File: src/rtl/prog_mem_responder_if.sv
// ---------------------------------------------------------------------------
// prog_mem_responder_if
//   Bundles the core-facing read bus and the byte-stream load port of the
//   program/data memory responder.
//
//   Read side : addr_in (core -> memory), data_out (memory -> core, registered)
//   Load side : load_start, load_valid, load_last, load_data (loader -> memory)
//               load_ready, load_done (memory -> loader)
//   Status    : serving, load_count (memory -> observer)
//
//   Modports
//     slave  : the memory responder itself
//     master : the core / loader / testbench driving it
// ---------------------------------------------------------------------------
interface prog_mem_responder_if #(
    parameter int DATA_W    = 8,
    parameter int ADDR_IN_W = 8,
    parameter int ADDR_W    = 4
);
    logic [ADDR_IN_W-1:0] addr_in;
    logic [DATA_W-1:0]    data_out;
    logic                 load_start;
    logic                 load_valid;
    logic                 load_last;
    logic [DATA_W-1:0]    load_data;
    logic                 load_ready;
    logic                 load_done;
    logic                 serving;
    logic [ADDR_W:0]      load_count;

    modport slave (
        input  addr_in, load_start, load_valid, load_last, load_data,
        output data_out, load_ready, load_done, serving, load_count
    );

    modport master (
        output addr_in, load_start, load_valid, load_last, load_data,
        input  data_out, load_ready, load_done, serving, load_count
    );
endinterface

File: src/rtl/prog_mem_responder.sv
// ---------------------------------------------------------------------------
// prog_mem_responder
//   Small byte-wide program/data memory that sits beside the core. The core
//   presents an address every cycle and gets the addressed byte back one cycle
//   later. Contents are filled from a valid/ready byte stream that always
//   starts at entry 0 and auto-increments.
//
//   Ports
//     clk    : clock, all state changes on the rising edge
//     rst_n  : asynchronous active-low reset
//     bus    : prog_mem_responder_if.slave (read bus, load port, status)
//
//   States: EMPTY (nothing loaded) -> LOAD (accepting bytes) -> SERVE
//   (answering reads), and SERVE -> LOAD again on a new load_start.
//   Every output comes straight from a register, so there is no
//   combinational path from any input to any output.
// ---------------------------------------------------------------------------
module prog_mem_responder #(
    parameter int                DATA_W    = 8,
    parameter int                ADDR_IN_W = 8,
    parameter int                ADDR_W    = 4,
    parameter logic [DATA_W-1:0] FILL_BYTE = 8'h00
) (
    input  logic                 clk,
    input  logic                 rst_n,
    prog_mem_responder_if.slave  bus
);

    localparam int                DEPTH     = 2 ** ADDR_W;
    localparam logic [ADDR_W-1:0] LAST_IDX  = ADDR_W'(DEPTH - 1);
    localparam logic [ADDR_W:0]   COUNT_MAX = (ADDR_W + 1)'(DEPTH);

    typedef enum logic [1:0] {
        EMPTY,
        LOAD,
        SERVE
    } state_t;

    state_t                state_q, state_d;
    logic [ADDR_W-1:0]     wrPtr_q, wrPtr_d;
    logic [ADDR_W:0]       loadCount_q, loadCount_d;
    logic                  loadDone_q, loadDone_d;
    logic [DATA_W-1:0]     data_q, data_d;
    logic [DATA_W-1:0]     mem_q [DEPTH];

    logic                  beat;
    logic                  finalBeat;
    logic [31:0]           addrWide;
    logic                  addrInRange;
    logic [DATA_W-1:0]     rdByte;

    // A byte is taken only while in LOAD, where load_ready is high. The stream
    // ends either on an explicit last marker or when the top entry is written,
    // so the write pointer never has to wrap.
    always_comb begin
        beat        = (state_q == LOAD) && bus.load_valid;
        finalBeat   = beat && (bus.load_last || (wrPtr_q == LAST_IDX));
        addrWide    = 32'(bus.addr_in);
        addrInRange = addrWide < 32'(DEPTH);
        rdByte      = mem_q[bus.addr_in[ADDR_W-1:0]];
    end

    // Next-state logic. load_start restarts a load from EMPTY or SERVE but is
    // ignored mid-load. The read data register only follows the memory while
    // staying in SERVE; on the cycle that enters SERVE it still shows the fill
    // byte, and on the cycle load_start leaves SERVE it drops back to fill.
    always_comb begin
        state_d     = state_q;
        wrPtr_d     = wrPtr_q;
        loadCount_d = loadCount_q;
        loadDone_d  = 1'b0;
        data_d      = FILL_BYTE;

        case (state_q)
            EMPTY: begin
                if (bus.load_start) begin
                    state_d     = LOAD;
                    wrPtr_d     = '0;
                    loadCount_d = '0;
                end
            end
            LOAD: begin
                if (beat) begin
                    if (wrPtr_q != LAST_IDX) begin
                        wrPtr_d = wrPtr_q + 1'b1;
                    end
                    if (loadCount_q != COUNT_MAX) begin
                        loadCount_d = loadCount_q + 1'b1;
                    end
                end
                if (finalBeat) begin
                    state_d    = SERVE;
                    loadDone_d = 1'b1;
                end
            end
            SERVE: begin
                if (bus.load_start) begin
                    state_d     = LOAD;
                    wrPtr_d     = '0;
                    loadCount_d = '0;
                end else begin
                    data_d = addrInRange ? rdByte : FILL_BYTE;
                end
            end
            default: begin
                state_d = EMPTY;
            end
        endcase
    end

    // Control and status registers.
    always_ff @(posedge clk or negedge rst_n) begin
        if (!rst_n) begin
            state_q     <= EMPTY;
            wrPtr_q     <= '0;
            loadCount_q <= '0;
            loadDone_q  <= 1'b0;
            data_q      <= FILL_BYTE;
        end else begin
            state_q     <= state_d;
            wrPtr_q     <= wrPtr_d;
            loadCount_q <= loadCount_d;
            loadDone_q  <= loadDone_d;
            data_q      <= data_d;
        end
    end

    // Storage array. Reset clears every entry so an interrupted load leaves no
    // stale bytes behind; otherwise entries not touched by a load keep their
    // previous contents.
    always_ff @(posedge clk or negedge rst_n) begin
        if (!rst_n) begin
            for (int i = 0; i < DEPTH; i++) begin
                mem_q[i] <= '0;
            end
        end else if (beat) begin
            mem_q[wrPtr_q] <= bus.load_data;
        end
    end

    assign bus.data_out   = data_q;
    assign bus.load_ready = (state_q == LOAD);
    assign bus.load_done  = loadDone_q;
    assign bus.serving    = (state_q == SERVE);
    assign bus.load_count = loadCount_q;

endmodule

File: src/flat_wrapper.sv
// flat-port wrapper written by rule: the top's interface ports become plain ports
module prog_mem_responder_flat 
#(
    parameter int                DATA_W    = 8,
    parameter int                ADDR_IN_W = 8,
    parameter int                ADDR_W    = 4,
    parameter logic [DATA_W-1:0] FILL_BYTE = 8'h00
)
  (clk, rst_n, bus_addr_in, bus_load_start, bus_load_valid, bus_load_last, bus_load_data, bus_data_out, bus_load_ready, bus_load_done, bus_serving, bus_load_count);
  prog_mem_responder_if #(.DATA_W(DATA_W), .ADDR_IN_W(ADDR_IN_W), .ADDR_W(ADDR_W)) bus_i ();
  input  logic clk;
  input  logic rst_n;
  input wire logic [$bits(bus_i.addr_in)-1:0] bus_addr_in;
  input wire logic [$bits(bus_i.load_start)-1:0] bus_load_start;
  input wire logic [$bits(bus_i.load_valid)-1:0] bus_load_valid;
  input wire logic [$bits(bus_i.load_last)-1:0] bus_load_last;
  input wire logic [$bits(bus_i.load_data)-1:0] bus_load_data;
  output wire logic [$bits(bus_i.data_out)-1:0] bus_data_out;
  output wire logic [$bits(bus_i.load_ready)-1:0] bus_load_ready;
  output wire logic [$bits(bus_i.load_done)-1:0] bus_load_done;
  output wire logic [$bits(bus_i.serving)-1:0] bus_serving;
  output wire logic [$bits(bus_i.load_count)-1:0] bus_load_count;
  assign bus_i.addr_in = bus_addr_in;
  assign bus_i.load_start = bus_load_start;
  assign bus_i.load_valid = bus_load_valid;
  assign bus_i.load_last = bus_load_last;
  assign bus_i.load_data = bus_load_data;
  assign bus_data_out = bus_i.data_out;
  assign bus_load_ready = bus_i.load_ready;
  assign bus_load_done = bus_i.load_done;
  assign bus_serving = bus_i.serving;
  assign bus_load_count = bus_i.load_count;
  prog_mem_responder #(.DATA_W(DATA_W), .ADDR_IN_W(ADDR_IN_W), .ADDR_W(ADDR_W), .FILL_BYTE(FILL_BYTE)) u_core (.clk(clk), .rst_n(rst_n), .bus(bus_i));
endmodule
File: config.mk
export PLATFORM = asap7
export DESIGN_NAME = prog_mem_responder_flat
export DESIGN_NICKNAME = d
export VERILOG_FILES = /design/src/rtl/prog_mem_responder_if.sv /design/src/rtl/prog_mem_responder.sv /design/src/flat_wrapper.sv
export SDC_FILE = /design/constraint.sdc
export NUM_CORES = 1
export LEC_CHECK = 0
export BUFFER_PORTS_ARGS = -buffer_cell BUFx4_ASAP7_75t_R
export CAP_MARGIN = 20
export CORE_MARGIN = 1
export CORE_UTILIZATION = 37
export CORNER = TC
export DETAILED_ROUTE_END_ITERATION = 12
export SYNTH_ARGS = -nofsm -noshare
export SYNTH_HDL_FRONTEND = slang
export SYNTH_SLANG_ARGS = --single-unit
File: constraint.sdc
# times in ps, capacitances in fF
create_clock -name clk -period 255 [get_ports clk]
set_input_delay 12.75 -clock clk [delete_from_list [all_inputs] [get_ports clk]]
set_output_delay 12.75 -clock clk [all_outputs]
set_load 2 [all_outputs]
Word-level counts from Yosys, hierarchy flattened
Index checks and enable logic that the tools add are counted. W data, S select, Z words.

Bitwise logic cells: 2. Multiply operators: 0. $add $sub $neg: 2. Shift-type cells: 0. Muxes and demuxes: 22. Order comparisons: 4. Equal/unequal tests: 10. Divide/modulo/power cells: 0. Reductions and logical operators: 10.

Operators with widths (number): $bwmux W128 (1); $mux W8 (6); $bmux W8 S4 (1); $demux W8 S4 (1); $mux W5 (3); $mux W4 (3); $ge A5 B5 Y1 const B (2); $ne A2 B1 Y1 const B (5); $not A4 Y5 (2); $pmux W5 S2 (1); $lt A8 B5 Y1 const B (1); $pmux W4 S2 (1); $reduce_and A4 Y1 (2); $add A5 B1 Y5 const B (1); $lt A5 B1 Y1 const B (1); $ne A5 B5 Y1 const B (1); $add A4 B1 Y4 const B (1); $eq A4 B4 Y1 const B (1); $mux W2 (2); $ne A4 B4 Y1 const B (1); $pmux W2 S2 (1); $logic_and A1 B1 Y1 (3); $eq A2 B1 Y1 const B (1); $eq A2 B2 Y1 const B (1); 6 further kinds (7).

Memories kept: 0. Memory bits (read-only): 0. Bits in writable memories: 0. Latch bits: 0. Bits in registers: 148. Input bits: 21. Output and inout port bits: 16.

Longest topological paths before layout
Gate-level depths: netlist of the first run.

Depth in word-level cells: 7. Mapped depth: 7.

Worst setup path after synthesis of the first run
No wires, ideal clock.

Path type: flip-flop to flip-flop. Start point: register u_core.state_q[1]. End point: register u_core.mem_q[101] (netlist bit). Arrival time: 251.4 ps. Library setup time: 18.8 ps. Cell stages (with the launch flop): 8. Path slack: -15.3 ps. Path buffers: 2. Required time: 236.2 ps. Clock period less this slack: 270.3 ps. Cells stage by stage: DFFASRHQNx1 > INVx1 > OR3x1 > OR5x1 > BUFx4f > BUFx6f > NAND2x1 > OA21x2.

Longest elaborated chain between the ends: 2.

Ends and longest elaborated chain: start: declaration (RTL line prog_mem_responder.sv:39) `state_t state_q, state_d;`; start signal: assignment (RTL line prog_mem_responder.sv:120) `state_q <= state_d;`; $eq A2 B1 Y1 (RTL line prog_mem_responder.sv:56) `beat = (state_q == LOAD) && bus.load_valid;`; $logic_and A1 B1 Y1 (RTL line prog_mem_responder.sv:56); end signal: indexed assignment (RTL line prog_mem_responder.sv:137) `mem_q[wrPtr_q] <= bus.load_data;`; end: declaration (RTL line prog_mem_responder.sv:44) `logic [DATA_W-1:0] mem_q [DEPTH];`.

Every way passes these cells. A chain may end at the register's enable or synchronous reset.

Final worst setup path of the first run
Start point: register u_core.state_q[0]. End point: register u_core.mem_q[103] (netlist bit).

Same word-level chain as after synthesis.

==> results summary, run 1 <==
The final number of setup-violating endpoints came out at 41. The number of remaining DRC errors came out at 0. Traced cell by cell, the critical path runs through OR3x1 -> OR5x1 -> BUFx6f -> NAND2x1 -> OA21x2.

The utilization after layout is 46.5%. The violation count after the first detailed-routing iteration is 205. The height of the die came out at 19.3 um. For this run the aggregate overflow at the end of global routing stands at 0. The clock-pin slew on the worst setup and hold paths came out at 17 ps. The delay contributed by the slowest stage of the critical path is 72 ps. Power spread over the standard cell area amounts to 16900 nW/um^2.

The worst setup path is captured at a register. The largest net degree at the start of global routing is 39. Signal routing reaches up to M5. Of the synthesized area, sequential elements account for 50.6%.

The die extent in x came out at 19.3 um. The clock latency on the worst-skew pair is 86 ps. The die covers 373 sq um. The H-tree was split into 4 levels. The count of maximum capacitance violations is 0. The first-pass GRT wire length came out at 3900 um. The number of buffers created by CTS is 17. For this run, the total global-route usage over all layers was measured as 8.56%. The static power due to leakage came out at 106 nW. The adder and majority gate portion of the synthesized area is 0%. Across the VDD grid, the largest voltage drop is 4.46 mV. The cell area after layout came out at 136 sq um. The synthesized area per cell is 0.145 sq um. The via density per instance is 7.07. The number of global-route vias before repair is 6966. The placed standard-cell area came out at 124 sq um. The headroom to the max-slew limit came out at 41.9%.

In this design, the largest share of critical-path delay is due to simple AND/OR/NAND/NOR gates. The length of routed M3 wiring is 1330 um. Of all nets on the critical path, the largest fanout is 8. The flow ran to the end, but the final reports show violations. The worst setup path is launched from a register.

The total of fill cells in the finished design came out at 1541. In the post-synthesis netlist, the biggest area contributors are DFFASRHQNx1_ASAP7_75t_R (51%), AO21x1_ASAP7_75t_R (9.9%), NOR2x1_ASAP7_75t_R (8.0%), NAND2x1_ASAP7_75t_R (6.2%), OA211x2_ASAP7_75t_R (5.1%). The routed wirelength normalized by instance count is 2.36 um.

The final reports fail on setup timing. Summed over all layers, the routed wires come to 2710 um. The detailed-routing wirelength on M2 came out at 1110 um.

The region available for standard cell placement spans 293 sq um. The sum of buffers and inverters on the critical path came out at 1. The final clock period utilization by the worst path came out at 103%. Summing the areas of all xor and xnor instances in the mapped netlist gives 0% of the synthesized area. At the pin with the least slew margin, the transition time is 186 ps.

For this design the top-level I/O count stands at 37. Across all hold checks on the routed design, the worst slack comes to 0.0672 ps. The cell depth of the worst flop-to-flop path came out at 5. The complex-gate fraction of the synthesized area is 21.3%. The netlist area before placement came out at 111 sq um.

The fraction of the mapped netlist area in simple logic gates came out at 20.8%. The number of buffers on the longest clock path came out at 2. At the worst endpoint, the required time is 321 ps. The critical path class is reg -> reg. On the final layout, the worst clock skew is 5.86 ps. TritonCTS built the clock tree. The number of stages on the worst setup path is 5. The count of buffers added on input and output ports is 36.

The remaining antenna violation count after routing is 0. The number of max-slew violations in the final report was 0. The combinational family with the most area after synthesis is compound AO/OA/AOI/OAI gates. The share of the synthesized area in the top cell type is 50.6%.

Of the cells placed in the final design, the portion with a size suffix greater than 1 is 29.5%. The area growth from synthesis to layout is 23.0%. The number of instances in the synthesized netlist came out at 762.

The tree is rooted in a BUFx4_ASAP7_75t_R. The count of nets after finishing came out at 1030. Summed over all instances, the cell type with the most area after synthesis is DFFASRHQNx1_ASAP7_75t_R.

The routability-driven placement congestion ratio is 0.553. The warning count from the yosys run came out at 1. Leaving out fill and tap cells, the most frequent cells in the layout are DFFASRHQNx1_ASAP7_75t_R (148), TIEHIx1_ASAP7_75t_R (148), AO21x1_ASAP7_75t_R (125). The starting density of the core is 37.8%. The data arrival time at the worst-slack endpoint came out at 329 ps. The post-DP HPWL is 1580 um. The post-layout worst setup margin is -8.45 ps. The total number of placement rows is 63. On the critical path, the stage with the largest delay is an instance of DFFASRHQNx1_ASAP7_75t_R. Setup repair after global routing could not meet its margin everywhere. Detailed routing inserted a total of 8114 vias. The final critical path time including I/O delays and setup came out at 263 ps.

The total number of clock tree sinks came out at 148. OpenSTA, run right after detailed placement, puts the worst setup slack at -2.12 ps. After synthesis the netlist holds a flip-flop and latch count of 148. The min-delay analysis places its worst path in the category in -> async. Before antenna repair, the detailed router went through 3 iterations. The netlist uses 31 different library cells. The wire length on M4 is 244 um. 0 antenna diodes ended up in the layout. The number of hold violations in the final report came out at 0. Derived from the worst setup path, the maximum achievable clock frequency is 3800 MHz.
-- kinds of logic after synthesis --
family,Yosys count
buf+inv,126
simple gates,254
flops,148
compound gates,233
other cells,1
-- final timing paths --
kind / startpoint / to / slack [ps]
setup / recovery: u_core.state_q[0] / u_core.mem_q[103] / -8
hold / removal: rst_n / u_core.mem_q[6] / 0.07
setup reg to reg: u_core.state_q[0] / u_core.mem_q[103] / -8
hold reg to reg: u_core.bus.load_count[4] / u_core.bus.load_count[4] / 58
max in group asynchronous: rst_n / u_core.state_q[1] / 169
min in group clk: bus_addr_in[1] / u_core.bus.data_out[6] / 6
-- synth_stat cells, drive strengths merged --
| library cell | count |
|---|---|
| AND4 | 3 |
| NAND2 | 79 |
| AND3 | 11 |
| OA211 | 48 |
| OA21 | 28 |
| OR2 | 15 |
| AND5 | 4 |
| OAI21 | 16 |
| AO222 | 8 |
| OR4 | 10 |
| BUF | 49 |
| TIEHI | 1 |
| AO32 | 4 |
| AND2 | 19 |
| AO21 | 125 |
| INV | 77 |
| AOI21 | 3 |
| DFFASRHQN | 148 |
| AOI211 | 1 |
| NOR2 | 102 |
| OR3 | 7 |
| OR5 | 4 |
-- metrics by stage --
stage | total power, W | std cells | TNS, ps
2_1_floorplan | 0.00151 | 909 | -140
3_3_place_gp | 0.00162 | 1052 | -0.0765
3_5_place_dp | 0.00162 | 1052 | -6.98
4_1_cts | 0.00224 | 1122 | -101
5_1_grt | 0.00237 | 1148 | -443
6_report | 0.00230 | 1148 | -160
-- worst register-to-register path, stage delays in order (launching register included) --
cell	delay [ps]
DFFASRHQNx1_ASAP7_75t_R	72
OR3x1_ASAP7_75t_R	46
OR5x1_ASAP7_75t_R	55
BUFx6f_ASAP7_75t_R	30
NAND2x1_ASAP7_75t_R	17
OA21x2_ASAP7_75t_R	23
-- where the power goes --
group          switching (W)  internal, W
sequential          0.000125     0.000837
clock               0.000300     0.000302
combinational       0.000335     0.000400
total               0.000759      0.00154
-- what timing repair did --
item,4_1_cts,5_1_grt
resized for setup,5,33
setup buffers,3,12
pin swaps,1,9
cloned,1,10
setup endpoints to repair,35,98
hold endpoints to repair,179,18
hold buffers,34,5
-- state kept, by name (all words and copies together), names as in the netlist --
name,count
u_core.wrPtr_q,4
u_core.bus.data_out,8
u_core.mem_q,128
u_core.bus.load_done,1
u_core.state_q,2
u_core.bus.load_count,5
-- layer usage --
layer	up-vias	track usage [%]
M7	-	0
M6	0	0
M5	0	1.45
M4	30	2.13
M3	473	17.0
M2	4701	21.4
M1	2910	-
-- final cells by class --
| class | count | area [sq um] | area share [%] |
|---|---|---|---|
| clock inverter | 15 | 1.52 | 1.11 |
| clock buffer | 17 | 3.37 | 2.47 |
| timing repair buffer | 121 | 11.8 | 8.64 |
| tie | 148 | 6.47 | 4.75 |
| sequential | 148 | 56.1 | 41.2 |
| multi-input combinational | 496 | 49.9 | 36.6 |
| tap | 126 | 3.67 | 2.70 |
| inverter | 77 | 3.46 | 2.54 |
Note: power is estimated with default switching activity, not from simulation.
==> inputs of run 2 (changes only) <==
--- a/config.mk
+++ b/config.mk
@@ -5,12 +5,12 @@
 export SDC_FILE = /design/constraint.sdc
 export NUM_CORES = 1
 export LEC_CHECK = 0
-export BUFFER_PORTS_ARGS = -buffer_cell BUFx4_ASAP7_75t_R
 export CAP_MARGIN = 20
 export CORE_MARGIN = 1
 export CORE_UTILIZATION = 37
 export CORNER = TC
 export DETAILED_ROUTE_END_ITERATION = 12
+export DONT_BUFFER_PORTS = 1
 export SYNTH_ARGS = -nofsm -noshare
 export SYNTH_HDL_FRONTEND = slang
 export SYNTH_SLANG_ARGS = --single-unit
==> results summary, run 2 (synthesis results as in run 1) <==
Outcome: finished, violations left (unchanged). Violations in the final reports: setup timing (unchanged). The number of flip-flops under the largest register name came out at 128 (unchanged). The largest voltage drop on the vdd net was 5.44 mV (was 4.46 mV). The largest driver fanout on the critical path came out at 8 (unchanged). The internal power summed over all cells is 0.00156 W (was 0.00154 W). The startpoint of the worst setup timing path is u_core.state_q[0] (unchanged). The die extent in x is 19.3 um (unchanged).

The I/O pin count was 37 (unchanged). The category of the worst setup path capture point was a register (unchanged). The total number of placement rows is 63 (unchanged). The total routed wirelength came out at 2520 um (was 2710 um). The static power due to leakage came out at 95.3 nW (was 106 nW).

The critical path class is reg -> reg (unchanged). The worst min-delay path category is in -> reg (was in -> async). The number of global-route vias before repair came out at 6614 (was 6966). The antenna diode count was 0 (unchanged).

The depth of the CTS H-tree is 4 (unchanged). The detailed-routing iteration count for the pre-antenna-repair pass came out at 3 (unchanged). The total routing resource utilization after global routing is 8.36% (was 8.56%). The overall die area was 373 sq um (unchanged). The critical path required time is 321 ps (about the same). The register bank with the most flops is u_core.mem_q (unchanged).

The non-filler instance count after layout came to 1104 (was 1148). The length of routed M3 wiring came out at 1210 um (was 1330 um). The CTS tree is built (unchanged). The post-DP HPWL is 1490 um (was 1580 um). The startpoint of the lowest-slack register-to-register path was u_core.state_q[0] (unchanged). The delay contributed by the slowest stage of the critical path was 69 ps (was 72 ps). The via density per instance was 6.88 (was 7.07). The setup TNS came out at -30.6 ps (was -160 ps).

The number of remaining DRC errors was 0 (unchanged). The violation count after the first detailed-routing iteration came out at 199 (was 205). The count of nets after finishing is 986 (was 1030).

The remaining antenna violation count after routing came out at 0 (unchanged). The detailed-routing wirelength on M2 was 1030 um (was 1110 um). The switching power share of the total came out at 31.2% (was 33.0%). The final number of setup-violating endpoints is 22 (was 41). The data arrival time at the worst-slack endpoint is 326 ps (was 329 ps). The share of post-route cells with drive strength above 1 came out at 25.6% (was 29.5%).

The final critical path time including I/O delays and setup is 260 ps (was 263 ps). The sum of buffers and inverters on the critical path came out at 1 (unchanged). The clock-pin slew on the worst setup and hold paths came to 16 ps (was 17 ps). The core area came to 293 sq um (unchanged). Critical Path, Cell by Cell: OR3x1 -> OR5x1 -> BUFx6f -> NAND2x1 -> OA21x2 (unchanged). The cell depth of the worst flop-to-flop path came to 5 (unchanged). The power density over the cells came out at 17400 nW/um^2 (was 16900 nW/um^2).

The family with the most delay on the worst path is simple AND/OR/NAND/NOR gates (unchanged). The wire length on M4 is 246 um (was 244 um). The worst slack at placement is 4.16 ps (was -2.12 ps). The post-layout worst setup margin is -5.25 ps (was -8.45 ps).

The height of the die came out at 19.3 um (unchanged). The worst setup slack for register-to-register paths is -5 ps (was -8 ps). The number of buffers created by CTS came out at 17 (unchanged). The routability-driven placement congestion ratio was 0.569 (was 0.553).

The type of origin of the critical path was a register (unchanged). The transition time at the pin with the least slew margin is 150 ps (was 186 ps). The final clock period utilization by the worst path came out at 102% (was 103%). The total via count after detailed routing is 7595 (was 8114). The worst hold path stage count is 4. The routed wirelength normalized by instance count came out at 2.28 um (was 2.36 um). The area growth from synthesis to layout is 17.3% (was 23.0%). In this run the most critical hold path is launched from bus_load_valid. The total grt overflow is 0 (unchanged). The sequential fraction of design power is 42.7% (was 41.9%). The number of hold violations in the final report came out at 0 (unchanged). The count of maximum capacitance violations is 0 (unchanged). Commonest non-fill, non-tap cells in the layout: DFFASRHQNx1_ASAP7_75t_R (148), TIEHIx1_ASAP7_75t_R (148), AO21x1_ASAP7_75t_R (125) (unchanged). The number of instances in the placed design is 1006 (was 1052).

The destination of the critical timing path was u_core.mem_q[103] (unchanged). The starting density of the core came to 37.8% (unchanged). The number of buffers on the longest clock path came out at 2 (unchanged). The utilization after layout came to 44.3% (was 46.5%). The cell area after layout is 130 sq um (was 136 sq um). The worst reg2reg path endpoint is u_core.mem_q[103] (unchanged). The number of stages on the worst setup path is 5 (unchanged). The portion of total power attributed to combinational logic came out at 28.5% (was 32.0%). The largest net degree at the start of global routing came to 149 (was 39). The clock latency on the worst-skew pair came out at 87 ps (was 86 ps). The post-CTS setup buffer count came to 0 (was 3). The first-pass GRT wire length came out at 3800 um (was 3900 um). The slowest stage cell on the critical path is DFFASRHQNx1_ASAP7_75t_R (unchanged). The maximum operating frequency is 3840 MHz (was 3800 MHz). The net switching power came out at 0.000707 W (was 0.000759 W).

The clock network fraction of design power is 28.9% (was 26.2%). The largest clock skew in the final design came out at 6.75 ps (was 5.86 ps). The cell at the root of the clock tree is BUFx4_ASAP7_75t_R (unchanged).

The number of buffers added on ports is 0 (was 36). The number of max-slew violations in the final report came out at 0 (unchanged). Setup repair after global routing missed its margin: true (unchanged). The placed standard-cell area is 119 sq um (was 124 sq um). The headroom to the max-slew limit is 53.1% (was 41.9%). The total number of clock tree sinks is 148 (unchanged).
[run 2: metrics by stage]
step	power (W)	hold slack (ps)
finish	0.00227	1.63
global route	0.00234	0.130
CTS	0.00225	0.00388
detailed placement	0.00155	0.721
global placement	0.00155	0.895
floorplan	0.00151	-8.41
[run 2: layout make-up]
type	count	area (sq um)
clock buffers	23	4.43
clock inverters	9	0.787
fillers	1475	163
inverters	77	3.46
multi-input cells	487	47.4
flip-flops and latches	148	56.1
well taps	126	3.67
tie cells	148	6.47
repair buffers	86	7.54
[run 2: power by group through the flow]
stage               Sequential [W]  Combinational, W  Clock [W]
finish                    0.000967          0.000645   0.000655
global route              0.000977          0.000678   0.000683
CTS                       0.000962          0.000631   0.000661
detailed placement        0.000976          0.000578          0
global placement          0.000977          0.000573          0
floorplan                 0.000969          0.000538          0
[run 2: worst min-delay path by stage]
stage | slack, ps | to
2_1_floorplan | -8 | u_core.bus.data_out[0]
3_3_place_gp | 0.9 | u_core.mem_q[48]
3_5_place_dp | 0.7 | u_core.mem_q[48]
4_1_cts | 0.004 | u_core.bus.data_out[5]
5_1_grt | 0.1 | u_core.mem_q[24]
6_report | 2 | u_core.mem_q[24]
[run 2: what timing repair did]
item	CTS	global route
pin swaps	0	1
hold endpoints to repair	296	47
endpoints found under the setup margin	1	81
cloned	0	1
hold buffers	59	5
[run 2: routing by layer]
| layer | vias up | GRT usage (%) | part of all wire [%] |
|---|---|---|---|
| M1 | 2810 | - | - |
| M2 | 4359 | 21.4 | 41 |
| M3 | 401 | 16.1 | 48 |
| M4 | 23 | 2.26 | 9.8 |
| M5 | 2 | 1.25 | 0.99 |
| M6 | 0 | 0 | 0.080 |
| M7 | - | 0 | 0 |
[run 2: tightest hold or removal path, stage by stage]
cell,delay [ps]
AND5x1_ASAP7_75t_R,30
BUFx3_ASAP7_75t_R,25
AND3x1_ASAP7_75t_R,16
AO21x1_ASAP7_75t_R,17
==> inputs of run 3 (changes only) <==
--- a/config.mk
+++ b/config.mk
@@ -11,6 +11,7 @@
 export CORNER = TC
 export DETAILED_ROUTE_END_ITERATION = 12
 export DONT_BUFFER_PORTS = 1
+export SETUP_SLACK_MARGIN = 15.0
 export SYNTH_ARGS = -nofsm -noshare
 export SYNTH_HDL_FRONTEND = slang
 export SYNTH_SLANG_ARGS = --single-unit
==> results summary, run 3 (synthesis results as in run 1) <==
The detailed-routing iteration count for the pre-antenna-repair pass is 4 (was 3). The power density over the cells came out at 17400 nW/um^2 (about the same). The register bank with the most flops is u_core.mem_q (unchanged). The final critical path time including I/O delays and setup came out at 262 ps (was 260 ps). The worst min-delay path category is in -> reg (unchanged).

The die extent in x is 19.3 um (unchanged). The M3 track demand over resource in global routing came out at 16.8% (was 16.1%). The static power due to leakage came out at 103 nW (was 95.3 nW).

The violation count after the first detailed-routing iteration came to 240 (was 199). The category of the worst setup path capture point is a register (unchanged). The final number of setup-violating endpoints came out at 39 (was 22).

Violations in the final reports: hold timing, setup timing (was setup timing). The type of origin of the critical path is a register (unchanged). The delay contributed by the slowest stage of the critical path came out at 72 ps (was 69 ps). The via density per instance came out at 7.20 (was 6.88). The critical path required time is 320 ps (was 321 ps). The starting density of the core is 37.8% (unchanged). The hold slack came out at -67.4 ps (was 1.63 ps). The number of remaining DRC errors came to 0 (unchanged). The clock-pin slew on the worst setup and hold paths came out at 16 ps (about the same).

The number of global-route vias before repair is 6875 (was 6614). The final clock period utilization by the worst path came to 103% (was 102%). The count of nets after finishing was 1004 (was 986). Critical Path, Cell by Cell: OR3x1 -> OR5x1 -> BUFx6f -> NAND2x1 -> OA21x2 (unchanged). The sum of buffers and inverters on the critical path is 1 (unchanged). The data arrival time at the worst-slack endpoint came to 327 ps (was 326 ps). The critical path class was reg -> reg (unchanged).

The count of maximum capacitance violations came out at 0 (unchanged). The number of buffers on the longest clock path is 2 (unchanged). The total routing resource utilization after global routing came out at 8.69% (was 8.36%). The remaining antenna violation count after routing came out at 0 (unchanged). The cell area after layout came out at 134 sq um (was 130 sq um).

The number of buffers added on ports came out at 0 (unchanged). The largest driver fanout on the critical path is 15 (was 8). The maximum operating frequency came out at 3820 MHz (was 3840 MHz). The total number of clock tree sinks is 148 (unchanged). The number of hold violations in the final report came to 19 (was 0). Setup repair after global routing missed its margin: true (unchanged). The total number of placement rows came out at 63 (unchanged). The first-pass GRT wire length came out at 3920 um (was 3800 um). The largest voltage drop on the vdd net is 5.29 mV (was 5.44 mV).

The number of buffers created by CTS came out at 17 (unchanged). The largest net degree at the start of global routing was 149 (unchanged). Outcome: finished, violations left (unchanged).

The busiest layer in global routing is M2 (unchanged). The largest clock skew in the final design is 5.54 ps (was 6.75 ps). The placed standard-cell area was 119 sq um (about the same).

The height of the die is 19.3 um (unchanged). The total via count after detailed routing came out at 8073 (was 7595). The slowest stage cell on the critical path is DFFASRHQNx1_ASAP7_75t_R (unchanged). The CTS tree is built (unchanged). The transition time at the pin with the least slew margin came out at 304 ps (was 150 ps). The overall die area is 373 sq um (unchanged). Commonest non-fill, non-tap cells in the layout: DFFASRHQNx1_ASAP7_75t_R (148), TIEHIx1_ASAP7_75t_R (148), AO21x1_ASAP7_75t_R (125) (unchanged). The area growth from synthesis to layout was 21.0% (was 17.3%).

The depth of the CTS H-tree is 4 (unchanged). The routing usage on M2 is 21.7% (was 21.4%). The cell at the root of the clock tree is BUFx4_ASAP7_75t_R (unchanged). The number of max-slew violations in the final report came out at 0 (unchanged). The routed wirelength normalized by instance count is 2.37 um (was 2.28 um). The routability-driven placement congestion ratio is 0.562 (was 0.569). The antenna diode count was 0 (unchanged). The global-route track usage on M4 is 2.28% (was 2.26%). The share of post-route cells with drive strength above 1 is 28.8% (was 25.6%).

The I/O pin count is 37 (unchanged). The headroom to the max-slew limit came out at 4.88% (was 53.1%). The total grt overflow came to 0 (unchanged). The number of flip-flops under the largest register name is 128 (unchanged). The clock latency on the worst-skew pair was 86 ps (was 87 ps). The post-layout worst setup margin came out at -6.97 ps (was -5.25 ps).

The family with the most delay on the worst path is simple AND/OR/NAND/NOR gates (unchanged). The core area is 293 sq um (unchanged). The total routed wirelength came out at 2650 um (was 2520 um). The post-DP HPWL came to 1480 um (was 1490 um).
run 3: cell count changes in the layout (fill, tap and decap cells not counted), moves of 3 or more:
cell	change
AND2x6_ASAP7_75t_R	+7
NOR2x1_ASAP7_75t_R	-18
NOR2x2_ASAP7_75t_R	+18
BUFx6f_ASAP7_75t_R	+7
AND2x2_ASAP7_75t_R	-4
BUFx2_ASAP7_75t_R	-7
INVx3_ASAP7_75t_R	+3
BUFx3_ASAP7_75t_R	+11
INVx4_ASAP7_75t_R	-3
run 3: what timing repair did:
| action | 4_1_cts | 5_1_grt |
|---|---|---|
| pin swaps | 24 | 15 |
| setup endpoints to repair | 134 | 140 |
| setup buffers | 12 | 5 |
| cloned | 4 | 4 |
| hold buffers | 55 | 2 |
| endpoints found under the hold margin | 296 | 20 |
run 3: final timing paths:
check                      depth (start not counted)                startpoint  slack, ps                        to
max                                                5         u_core.state_q[0]         -7         u_core.mem_q[123]
min                                                1          bus_load_data[6]        -67          u_core.mem_q[70]
max reg2reg                                        5         u_core.state_q[0]         -7         u_core.mem_q[123]
min reg2reg                                        1  u_core.bus.load_count[4]         57  u_core.bus.load_count[4]
max in group asynchronous                          5                     rst_n        148          u_core.mem_q[58]
min in group asynchronous                          5                     rst_n         -1          u_core.mem_q[96]
run 3: stage by stage:
stage,std cells,util (%),power (W),setup slack [ps],TNS (ps)
after floorplan,909,-,0.00151,-13.2,-216
after global placement,1008,40.7,0.00156,3.64,0
after detailed placement,1008,40.7,0.00156,-0.190,-0.190
after CTS,1111,44.8,0.00228,-2.85,-30.3
after global routing,1122,45.7,0.00240,-13.6,-749
final,1122,45.7,0.00233,-6.97,-104
run 3: routing by layer:
metal | wire length [um] | vias to the layer above | share of wire [%]
M5 | 40 | 2 | 1.5
M1 | - | 2852 | -
M4 | 276 | 35 | 10
M7 | 1 | - | 0.038
M2 | 1040 | 4706 | 39
M6 | 0 | 2 | 0
M3 | 1290 | 476 | 49
run 3: area by class of cell:
| cell class | instances | area, sq um |
|---|---|---|
| Fill cell | 1522 | 159 |
| Sequential cell | 148 | 56.1 |
| Multi-Input combinational cell | 493 | 50.1 |
| Timing Repair Buffer | 98 | 9.00 |
| Tie cell | 148 | 6.47 |
| Clock buffer | 22 | 4.30 |
| Tap cell | 126 | 3.67 |
| Inverter | 77 | 3.46 |
| Clock inverter | 10 | 0.846 |
run 3: power by group:
group	switching, W	internal, W
Clock	0.000283	0.000363
Sequential	0.000134	0.000839
Combinational	0.000317	0.000395
Total	0.000735	0.00160
run 3: worst register-to-register path, stage by stage, from the launching register on:
cell and delay [ps]:
DFFASRHQNx1_ASAP7_75t_R 72, OR3x1_ASAP7_75t_R 45, OR5x1_ASAP7_75t_R 52, BUFx6f_ASAP7_75t_R 27, NAND2x1_ASAP7_75t_R 23, OA21x2_ASAP7_75t_R 23
